## config.mk

```make
export PLATFORM = asap7
export DESIGN_NAME = counter_sched_flat
export DESIGN_NICKNAME = d
export VERILOG_FILES = /design/src/rtl/counter_sched_pkg.sv /design/src/rtl/counter_sched_if.sv /design/src/rtl/counter_sched_counter_unit.sv /design/src/rtl/counter_sched.sv /design/src/flat_wrapper.sv
export SDC_FILE = /design/constraint.sdc
export NUM_CORES = 1
export LEC_CHECK = 0
export BUFFER_PORTS_ARGS = -buffer_cell BUFx2_ASAP7_75t_R
export CELL_PAD_IN_SITES_DETAIL_PLACEMENT = 1
export CELL_PAD_IN_SITES_GLOBAL_PLACEMENT = 1
export CORE_MARGIN = 2
export CORE_UTILIZATION = 48
export CORNER = BC
export CTS_BUF_LIST = BUFx4_ASAP7_75t_R BUFx8_ASAP7_75t_R
export DETAILED_ROUTE_END_ITERATION = 10
export GPL_ROUTABILITY_DRIVEN = 0
export PLACE_DENSITY_LB_ADDON = 0.1
export SYNTH_ARGS = -nofsm -noshare
export SYNTH_HDL_FRONTEND = slang
export SYNTH_SLANG_ARGS = --single-unit
```

## constraint.sdc

```tcl
# times in ps, capacitances in fF
create_clock -name clk -period 530 [get_ports clk]
set_input_delay 79.5 -clock clk [delete_from_list [all_inputs] [get_ports clk]]
set_output_delay 79.5 -clock clk [all_outputs]
set_load 10 [all_outputs]
```

## src/rtl/counter_sched_pkg.sv

```systemverilog
// Shared types and sizes for the counter scheduler slice.
package counter_sched_pkg;
    typedef enum logic [1:0] {IDLE, RUN, DONE} state_t;
    localparam int CNT_W = 4;
    localparam int REQ_N = 2;
endpackage

```

## src/rtl/counter_sched_if.sv

```systemverilog
// Request/grant/status bundle between a requester side (master) and the scheduler (slave).
interface counter_sched_if;
    import counter_sched_pkg::*;
    logic             enable;
    logic [REQ_N-1:0] req;
    logic [CNT_W-1:0] len0;
    logic [CNT_W-1:0] len1;
    logic [REQ_N-1:0] gnt;
    logic [CNT_W-1:0] count;
    logic             busy;
    logic [REQ_N-1:0] done;
    logic [CNT_W-1:0] count1;
    logic [CNT_W-1:0] count2;

    modport master (output enable, req, len0, len1,
                    input  gnt, count, busy, done, count1, count2);
    modport slave  (input  enable, req, len0, len1,
                    output gnt, count, busy, done, count1, count2);
endinterface

```

## src/rtl/counter_sched_counter_unit.sv

```systemverilog
// Shared run counter: clear has priority over increment, otherwise hold; wraps at 2**W.
module counter_unit #(
    parameter int W = 4
) (
    input  logic         clk,
    input  logic         reset,
    input  logic         clr,
    input  logic         inc,
    output logic [W-1:0] count
);
    always_ff @(posedge clk) begin
        if (reset)    count <= '0;
        else if (clr) count <= '0;
        else if (inc) count <= count + W'(1);
    end
endmodule

```

## src/rtl/counter_sched.sv

```systemverilog
// Two-requester run scheduler with a shared counter and per-requester completion tallies.
// Define COUNTER_SCHED_RR_EN for round-robin arbitration; default is fixed priority (req[0] wins).
module counter_sched
    import counter_sched_pkg::*;
(
    input logic            clk,
    input logic            reset,
    counter_sched_if.slave bus
);
    state_t           state;
    logic [CNT_W-1:0] len_q;
    logic [CNT_W-1:0] last_cnt;
    logic             owner;
    logic             pick;
    logic             abort;
    logic             finish;
    logic             clr;
    logic             inc;
`ifdef COUNTER_SCHED_RR_EN
    logic             last_owner;
`endif

    // pick is the index of the winning requester; only meaningful when req != 0
    always_comb begin
`ifdef COUNTER_SCHED_RR_EN
        pick = (bus.req == 2'b11) ? ~last_owner : ~bus.req[0];
`else
        pick = ~bus.req[0];
`endif
    end

    always_comb begin
        last_cnt = len_q - CNT_W'(1);
        abort    = (state == RUN) && !bus.req[owner];
        finish   = (state == RUN) && bus.req[owner] && (bus.count == last_cnt);
        clr      = bus.enable && (abort || finish);
        inc      = bus.enable && (state == RUN) && !abort && !finish;
    end

    counter_unit #(.W(CNT_W)) u_cnt (
        .clk   (clk),
        .reset (reset),
        .clr   (clr),
        .inc   (inc),
        .count (bus.count)
    );

    always_ff @(posedge clk) begin
        if (reset) begin
            state      <= IDLE;
            owner      <= 1'b0;
            len_q      <= '0;
            bus.gnt    <= '0;
            bus.busy   <= 1'b0;
            bus.done   <= '0;
            bus.count1 <= '0;
            bus.count2 <= '0;
`ifdef COUNTER_SCHED_RR_EN
            last_owner <= 1'b1;
`endif
        end else begin
            bus.done <= '0;
            unique case (state)
                IDLE: begin
                    if (bus.enable && bus.req != '0) begin
                        state    <= RUN;
                        owner    <= pick;
                        len_q    <= pick ? bus.len1 : bus.len0;
                        bus.gnt  <= {pick, ~pick};
                        bus.busy <= 1'b1;
                    end
                end
                RUN: begin
                    if (bus.enable) begin
                        if (abort) begin
                            state    <= IDLE;
                            bus.gnt  <= '0;
                            bus.busy <= 1'b0;
`ifdef COUNTER_SCHED_RR_EN
                            last_owner <= owner;
`endif
                        end else if (finish) begin
                            state    <= DONE;
                            bus.done <= bus.gnt;
                            if (owner) bus.count2 <= bus.count2 + CNT_W'(1);
                            else       bus.count1 <= bus.count1 + CNT_W'(1);
`ifdef COUNTER_SCHED_RR_EN
                            last_owner <= owner;
`endif
                        end
                    end
                end
                DONE: begin
                    state    <= IDLE;
                    bus.gnt  <= '0;
                    bus.busy <= 1'b0;
                end
                default: begin
                    state    <= IDLE;
                    bus.gnt  <= '0;
                    bus.busy <= 1'b0;
                end
            endcase
        end
    end
endmodule

```

## src/flat_wrapper.sv

```systemverilog
// flat-port wrapper written by rule: the top's interface ports become plain ports
module counter_sched_flat import counter_sched_pkg::*;
  (clk, reset, bus_enable, bus_req, bus_len0, bus_len1, bus_gnt, bus_count, bus_busy, bus_done, bus_count1, bus_count2);
  counter_sched_if bus_i ();
  input logic clk;
  input logic reset;
  input wire logic [$bits(bus_i.enable)-1:0] bus_enable;
  input wire logic [$bits(bus_i.req)-1:0] bus_req;
  input wire logic [$bits(bus_i.len0)-1:0] bus_len0;
  input wire logic [$bits(bus_i.len1)-1:0] bus_len1;
  output wire logic [$bits(bus_i.gnt)-1:0] bus_gnt;
  output wire logic [$bits(bus_i.count)-1:0] bus_count;
  output wire logic [$bits(bus_i.busy)-1:0] bus_busy;
  output wire logic [$bits(bus_i.done)-1:0] bus_done;
  output wire logic [$bits(bus_i.count1)-1:0] bus_count1;
  output wire logic [$bits(bus_i.count2)-1:0] bus_count2;
  assign bus_i.enable = bus_enable;
  assign bus_i.req = bus_req;
  assign bus_i.len0 = bus_len0;
  assign bus_i.len1 = bus_len1;
  assign bus_gnt = bus_i.gnt;
  assign bus_count = bus_i.count;
  assign bus_busy = bus_i.busy;
  assign bus_done = bus_i.done;
  assign bus_count1 = bus_i.count1;
  assign bus_count2 = bus_i.count2;
  counter_sched u_core (.clk(clk), .reset(reset), .bus(bus_i));
endmodule
```

==> out/qor.csv, run 1 <==
metric;value;unit
hold path start;u_core.bus.gnt[1];
Starting Density;50.8;%
Synth Net Count;174;
Sw Ratio;30.1;%
CTS root buffer;BUFx4;
cell area after layout;23.6;µm²
status;finished, final reports clean;
Setup Fix Bufs, Post-CTS;0;
worst path bufs/invs;0;
critical setup path kind;flip-flop to flip-flop;
CP required;569;ps
Vias/cell;6.50;
syn avg cell area;0.126;µm²
P per Cell Area;6190;mW/mm²
Final Power;0.000146;W
die height;10.5;µm
Worst EP arrival;279;ps
ant diodes;0;
f_max;4.17;GHz
Power Internal;0.000102;W
clock power share;23.4;%
final worst-path cycle share;45.3;%
Max Used Layer;M5;
crit-path max cell delay;73;ps
max-cap viol count;0;
crit path from;u_core.u_cnt.count[1];
M2 wire length;166;µm
Seq pwr share;51.3;%
critical path cell sequence;XNOR2x1, NAND3x1, AOI211x1, AND5x1, AO21x1;
global-route wire length before repair;686;µm
Die X;10.5;µm
WL final;420;µm
Fin. Hold Viols;0;
Post-synth top cells;INVx1, DFFHQNx1, OR3x1, AND2x2, AO21x1;
Fin Hold WS;39.9;ps
vias in the first global route;1485;
Detailed Place HPWL;347;µm
share of post-route cells with drive strength above 1;38.8;%
critical path's top delay family;compound AO/OA/AOI/OAI gates;
clock-pin slew on the worst setup and hold paths;19;ps
core area;39.9;µm²
crit path time final;240;ps
number of synthesized register bits;24;
Post-CTS Hold Fix Bufs;0;
FP Rows;23;
Top Ports;30;
CP Max Fanout;15;
Synth cell types;33;
max_slew headroom;57.1;%
area leader, netlist;DFFHQNx1;
combinational share of power;25.3;%
Synthesis Warnings;1;
P&R area growth vs syn;16.3;%
die area;110;µm²
Final Slew Violations;0;
placed instance area;23.3;µm²
post-detailed-route DRC marker count;0;
Synth Instances;161;
antenna-violating nets left;0;
Nets;203;
critical path endpoint category;flip-flop;
CTS tree;built;
Synth Cell Area;20.3;µm²
CTS buffer count;3;
H-tree levels;1;
P_leak;14.4;nW
pin count of the biggest net entering global routing;16;
Setup violations, final;0;
Worst VDD drop;0.00186;V
Least-Margin Pin Slew;137;ps
wire length on M4;38;µm
Crit-path slowest cell;AOI211x1;
Post-synth top flop;DFFHQNx1;
switching pwr;0.0000439;W
clk buf depth;2;
most common cell in the netlist;INVx1;
CTS resizes;0;
Port Buffers;29;
CTS Sinks;24;
Hold/Removal Path Class;flip-flop to flip-flop;
register area share after synthesis;34.6;%
Clock Skew;1.83;ps
Iteration-0 DRC Markers;9;
GR Util All Layers;4.72;%
Synth top area share;34.6;%
Post-synth ARST share;0;%
Congestion Overflow GR;0;
R2R Path Start;u_core.u_cnt.count[1];
vias;1522;
setup_tns;0;ps
drt first pass iters;2;
routed wl M3;201;µm
Worst-Skew Late Latency;40;ps
Critical Path Source Type;flip-flop;
top post-synthesis cells by area;DFFHQNx1, INVx1, OR3x1, OA211x2, AND2x2;
Avg WL per Cell;1.79;µm
RSZ-0062 raised after global routing;false;
-- area by class of cell --
type	count	area [µm²]
fill	305	16.3
multi-input combinational	106	11.7
sequential	24	7.00
timing repair buffer	29	2.11
tap	46	1.34
inverter	26	1.14
clock buffer	3	0.306
-- state kept, by name (all words and copies together) (netlist names) --
name,flops
u_core.len_q,4
u_core.owner,1
u_core.u_cnt.count,4
u_core.bus.done,2
u_core.state,2
u_core.bus.busy,1
u_core.bus.count2,4
u_core.bus.count1,4
u_core.bus.gnt,2
-- power groups by stage --
stage | clock [W] | combinational (W) | sequential [W]
global placement | 0 | 0.0000364 | 0.0000774
floorplan | 0 | 0.0000323 | 0.0000771
global route | 0.0000360 | 0.0000383 | 0.0000750
finish | 0.0000341 | 0.0000368 | 0.0000749
detailed placement | 0 | 0.0000369 | 0.0000775
CTS | 0.0000343 | 0.0000370 | 0.0000749
-- cell usage in the layout, fill, tap and decap left out, drive strengths merged, types with 3 or more instances in the layout --
cell type	count
OA21	6
XNOR2	5
OR3	13
AND4	5
AOI211	4
DFFHQN	24
AND2	10
AOI21	4
OA211	8
OR4	3
NAND2	8
AND3	8
OAI21	3
AO21	10
BUF	32
OR2	3
NOR2	4
INV	26
-- final timing paths --
path                                              to  slack, ps  depth (start not counted)
worst max-delay path            u_core.bus.count1[0]        290                          5
worst min-delay path              u_core.bus.done[1]         40                          1
worst max register to register  u_core.bus.count1[0]        290                          5
worst min register to register    u_core.bus.done[1]         40                          1
-- cell families (layout without fill, tap and decap cells) --
logic type / count (synthesis) / count (layout) / share of synthesized area [%]
simple gates: 60 / 60 / 28.3
compound gates: 39 / 39 / 23.5
buf+inv: 31 / 58 / 7.85
flops: 24 / 24 / 34.6
xor+xnor: 7 / 7 / 5.76
-- through the flow --
stage,utilization [%],cells,worst slack [ps]
after floorplan,-,161,309
after global placement,58.3,231,292
after detailed placement,58.3,231,286
after CTS,59.0,234,289
after global routing,59.0,234,284
final,59.0,234,290
-- metal layers --
layer,vias to the layer above,GRT usage (%)
M1,608,-
M2,832,9.26
M3,65,9.88
M4,17,2.48
M5,0,1.20
M6,0,0
M7,-,0
Power figures use the tool's default switching activity.
==> run 2, diff against run 1 <==
- ABC_AREA: default -> 1
- CORE_UTILIZATION: 48 -> 46
- clock period: 530 -> 230 ps (I/O delays scaled with it)
==> run 2 against run 1 <==
Net effect:
- global-route usage rose by 0.18 points
- sequential share of layout area decreased by 3.6 points
- first-iteration DRC count rose to 3.1 times the previous value
- largest power group unchanged
- highest routed layer unchanged
==> out/qor.csv, run 2 <==
metric;value;unit
flop2flop setup slack;17;ps
Synthesis Warnings;1;
RSZ-0062 raised after global routing;false;
CP Max Fanout;6;
CP required;260;ps
Power Internal;0.000235;W
Port Buffers;29;
top post-synthesis cells by area;DFFHQNx1, XOR2x2, NAND2x1, AOI21x1, NOR2x1;
Hold Path End;u_core.bus.count1[3];
adder-cell share of the synthesized area;0;%
Hold Path Depth;2;
core area;47.7;µm²
CTS buffer count;3;
Filler Cell Count;372;
max-cap viol count;0;
die area;124;µm²
final worst-path cycle share;92.4;%
pin count of the biggest net entering global routing;15;
Hold/Removal Path Class;primary input to flip-flop;
Starting Density;49.2;%
Crit Reg-Reg Endpoint;u_core.bus.count2[3];
H-tree levels;1;
wire length on M4;25;µm
ant diodes;0;
CTS resizes;0;
Least-Margin Pin Slew;59.5;ps
Vias/cell;5.80;
critical path endpoint category;flip-flop;
Fin. Hold Viols;0;
vias in the first global route;1573;
combinational share of power;26.0;%
Cell Count, Final, Fillers Out;265;
CTS Sinks;24;
post-detailed-route DRC marker count;0;
P&R area growth vs syn;14.1;%
critical setup path kind;flip-flop to flip-flop;
post-synthesis simple-gate area fraction;30.2;%
Avg WL per Cell;1.74;µm
reg2reg path depth;8;
GR Util All Layers;4.90;%
clock power share;24.9;%
routed wl M3;217;µm
Detailed Place HPWL;388;µm
crit path from;u_core.len_q[1];
placed cell count;261;
Worst-Skew Late Latency;41;ps
crit path time final;213;ps
WL final;462;µm
CTS tree;built;
Synth Instances;187;
commonest non-fill, non-tap cell in the layout;INVx1;
post-synthesis compound-gate area fraction;19.6;%
status;finished, final reports clean;
Iteration-0 DRC Markers;28;
global-route wire length before repair;779;µm
Critical Path Source Type;flip-flop;
Post-synth top cells;INVx1, DFFHQNx1, NAND2x1, NOR2x1, AOI21x1;
vias;1536;
Synth cell types;27;
Post-synth ARST share;0;%
hold path start;reset;
xor/xnor share of the synthesized area;10.3;%
Congestion Overflow GR;0;
Post-CTS Hold Fix Bufs;0;
Worst EP arrival;242;ps
R2R Path Start;u_core.len_q[1];
drt first pass iters;2;
Post-synth top flop;DFFHQNx1;
f_max;4.71;GHz
Worst VDD drop;0.00280;V
register area share after synthesis;29.8;%
P per Cell Area;13000;mW/mm²
Synth top area share;29.8;%
Die X;11.1;µm
most common cell in the netlist;INVx1;
Seq pwr share;49.1;%
Clock Skew;2.34;ps
clk buf depth;2;
P_leak;16.8;nW
Synth Cell Area;23.5;µm²
clock-pin slew on the worst setup and hold paths;21;ps
syn avg cell area;0.126;µm²
number of synthesized register bits;24;
setup_tns;0;ps
Fin Hold WS;12.2;ps
Final Slew Violations;0;
Setup violations, final;0;
CTS root buffer;BUFx4;
max_slew headroom;81.4;%
switching pwr;0.000114;W
antenna-violating nets left;0;
Final Power;0.000349;W
most frequent cells in the layout;INVx1, BUFx2, DFFHQNx1;
Nets;229;
Synth Net Count;200;
M2 wire length;206;µm
area leader, netlist;DFFHQNx1;
die height;11.1;µm
Setup Fix Bufs, Post-CTS;0;
share of post-route cells with drive strength above 1;38.1;%
largest family of logic cells by synthesized area;simple AND/OR/NAND/NOR gates;
Sw Ratio;32.7;%
Top Ports;30;
FP Rows;25;
run 2: cells by family after synthesis:
family	count (synthesis)
simple gates	65
compound gates	42
xor+xnor	15
buf+inv	41
flops	24
run 2: layer usage:
metal / GRT usage, % / part of all wire (%)
M6: 0 / 0
M2: 11.1 / 45
M3: 9.47 / 47
M5: 1.60 / 3.0
M7: 0 / 0
M4: 1.52 / 5.4
run 2: per-stage QoR:
step | area (µm²) | setup WS (ps) | util, %
global route | 26.8 | 10.1 | 56.1
finish | 26.8 | 17.5 | 56.1
CTS | 26.8 | 19.3 | 56.1
detailed placement | 26.4 | 19.5 | 55.3
floorplan | 23.5 | 25.5 | -
global placement | 26.4 | 21.5 | 55.3
run 2: layout make-up:
| class | instances | area [µm²] | share of cell area [%] |
|---|---|---|---|
| well taps | 50 | 1.46 | 5.44 |
| multi-input cells | 122 | 14.1 | 52.7 |
| flip-flops and latches | 24 | 7.00 | 26.1 |
| repair buffers | 31 | 2.29 | 8.54 |
| clock buffers | 3 | 0.306 | 1.14 |
| inverters | 34 | 1.56 | 5.82 |
| clock inverters | 1 | 0.0729 | 0.272 |
run 2: how the worst max path moves through the flow:
| stage | depth (start not counted) | endpoint | slack (ps) |
|---|---|---|---|
| 2_1_floorplan | 11 | u_core.u_cnt.count[1] | 26 |
| 3_3_place_gp | 7 | u_core.bus.count2[0] | 22 |
| 3_5_place_dp | 7 | u_core.bus.done[1] | 19 |
| 4_1_cts | 8 | u_core.bus.count2[1] | 19 |
| 5_1_grt | 8 | u_core.bus.count2[1] | 10 |
| 6_report | 8 | u_core.bus.count2[3] | 17 |
run 2: worst max-delay path, cell delays in order (launching register included):
cell and delay [ps]:
DFFHQNx1 63, XOR2x2 36, NAND2x1 8, NAND2x1 12
NAND2x1 9, NOR3x1 24, BUFx3 26, NAND3x1 9
AOI21x1 10
run 2: power by group through the flow:
stage | combinational, W | sequential, W | clock, W
after floorplan | 0.0000859 | 0.000173 | 0
after global placement | 0.0000897 | 0.000177 | 0
after detailed placement | 0.0000912 | 0.000177 | 0
after CTS | 0.0000914 | 0.000171 | 0.0000883
after global routing | 0.0000948 | 0.000172 | 0.0000926
final | 0.0000907 | 0.000171 | 0.0000870
==> run 3, diff against run 2 <==
- CORE_MARGIN: 2 -> default
==> run 3 against run 2 <==
Net effect:
- total power decreased by 0.11%
- critical path type unchanged
- register-to-register slack better by 3 ps
- largest power group unchanged
- design area increased by 0.54%
==> out/qor.csv, run 3 (same netlist as run 2, synthesis figures left out) <==
metric;value;unit
vias in the first global route;1620;
Cell Count, Final, Fillers Out;268;
P_leak;16.9;nW
CP required;260;ps
post-detailed-route DRC marker count;0;
critical setup path kind;flip-flop to flip-flop;
f_max;4.77;GHz
Least-Margin Pin Slew;60.6;ps
CTS tree;built;
max_slew headroom;81.0;%
commonest non-fill, non-tap cell in the layout;INVx1;
flop2flop setup slack;20;ps
ant diodes;0;
Worst VDD drop;0.00281;V
setup_tns;0;ps
die height;9.15;µm
crit path time final;210;ps
M2 wire length;157;µm
core area;49.7;µm²
placed instance area;26.6;µm²
CTS buffer count;3;
CP Max Fanout;6;
wire length on M4;21;µm
Port Buffers;29;
RSZ-0062 raised after global routing;false;
Hold/Removal Path Class;primary input to flip-flop;
H-tree levels;1;
status;finished, final reports clean;
Die X;9.15;µm
Critical Path Source Type;flip-flop;
Congestion Overflow GR;0;
hold path start;reset;
Hold Path End;u_core.bus.count2[3];
share of post-route cells with drive strength above 1;38.4;%
pin count of the biggest net entering global routing;15;
CTS Sinks;24;
final worst-path cycle share;91.2;%
Worst-Skew Late Latency;41;ps
global-route wire length before repair;715;µm
cell area after layout;26.9;µm²
Setup Fix Bufs, Post-CTS;0;
Starting Density;47.3;%
most frequent cells in the layout;INVx1, BUFx2, DFFHQNx1;
Detailed Place HPWL;360;µm
Avg WL per Cell;1.57;µm
antenna-violating nets left;0;
clock-pin slew on the worst setup and hold paths;21;ps
Fin. Hold Viols;0;
vias;1541;
Vias/cell;5.75;
reg2reg path depth;8;
max-cap viol count;0;
drt first pass iters;2;
CTS root buffer;BUFx4;
Crit Reg-Reg Endpoint;u_core.bus.count2[1];
GR Util All Layers;6.51;%
critical path endpoint category;flip-flop;
placed cell count;264;
Clock Skew;2.62;ps
P&R area growth vs syn;14.7;%
Top Ports;30;
R2R Path Start;u_core.len_q[1];
routed wl M3;225;µm
die area;83.6;µm²
FP Rows;26;
Nets;230;
Iteration-0 DRC Markers;12;
Layout Utilization;54.3;%
Hold Path Depth;2;
CTS resizes;0;
P per Cell Area;12900;mW/mm²
Post-CTS Hold Fix Bufs;0;
WL final;422;µm
Worst EP arrival;240;ps
Setup violations, final;0;
clk buf depth;2;
Final Slew Violations;0;
run 3: cell count changes in the layout (fill, tap and decap cells not counted):
cell / delta
BUFx3: +1
run 3: power breakdown:
group           total, W  switching [W]  internal, W
combinational  0.0000908      0.0000527    0.0000381
sequential      0.000171     0.00000795     0.000163
clock          0.0000867      0.0000527    0.0000340
total           0.000348       0.000113     0.000235
run 3: final cells by class:
type                       count  area [µm²]
timing repair buffer          32        2.38
clock inverter                 1      0.0729
tap                           52        1.52
clock buffer                   3       0.306
sequential                    24        7.00
inverter                      34        1.56
multi-input combinational    122        14.1
fill                         380        22.7
run 3: per-stage QoR:
stage	total power (W)	setup slack, ps	hold WS, ps
2_1_floorplan	0.000259	25.5	44.0
3_3_place_gp	0.000267	20.8	44.9
3_5_place_dp	0.000269	15.0	45.8
4_1_cts	0.000352	19.3	13.2
5_1_grt	0.000358	11.0	14.0
6_report	0.000349	20.2	13.1
run 3: per-layer routing:
metal	vias up	GRT usage [%]	part of all wire [%]
M6	0	0	0
M2	832	12.6	37
M4	24	1.96	5.0
M5	0	2.30	4.0
M3	47	14.4	53
M7	-	0	0
M1	638	-	-
run 3: how the worst max path moves through the flow:
| stage | start | cells past startpoint | slack [ps] | to |
|---|---|---|---|---|
| floorplan | u_core.u_cnt.count[0] | 11 | 26 | u_core.u_cnt.count[1] |
| global placement | u_core.len_q[1] | 7 | 21 | u_core.bus.count2[3] |
| detailed placement | u_core.len_q[1] | 7 | 15 | u_core.bus.count2[2] |
| CTS | u_core.len_q[1] | 8 | 19 | u_core.bus.count2[2] |
| global route | u_core.len_q[1] | 8 | 11 | u_core.bus.count2[0] |
| finish | u_core.len_q[1] | 8 | 20 | u_core.bus.count2[1] |
run 3: critical path: stages, from the launching register on:
cell and delay, ps:
DFFHQNx1 64, XOR2x2 36, NAND2x1 8, NAND2x1 11
NAND2x1 10, NOR3x1 23, BUFx3 26, NAND3x1 10
AOI21x1 10
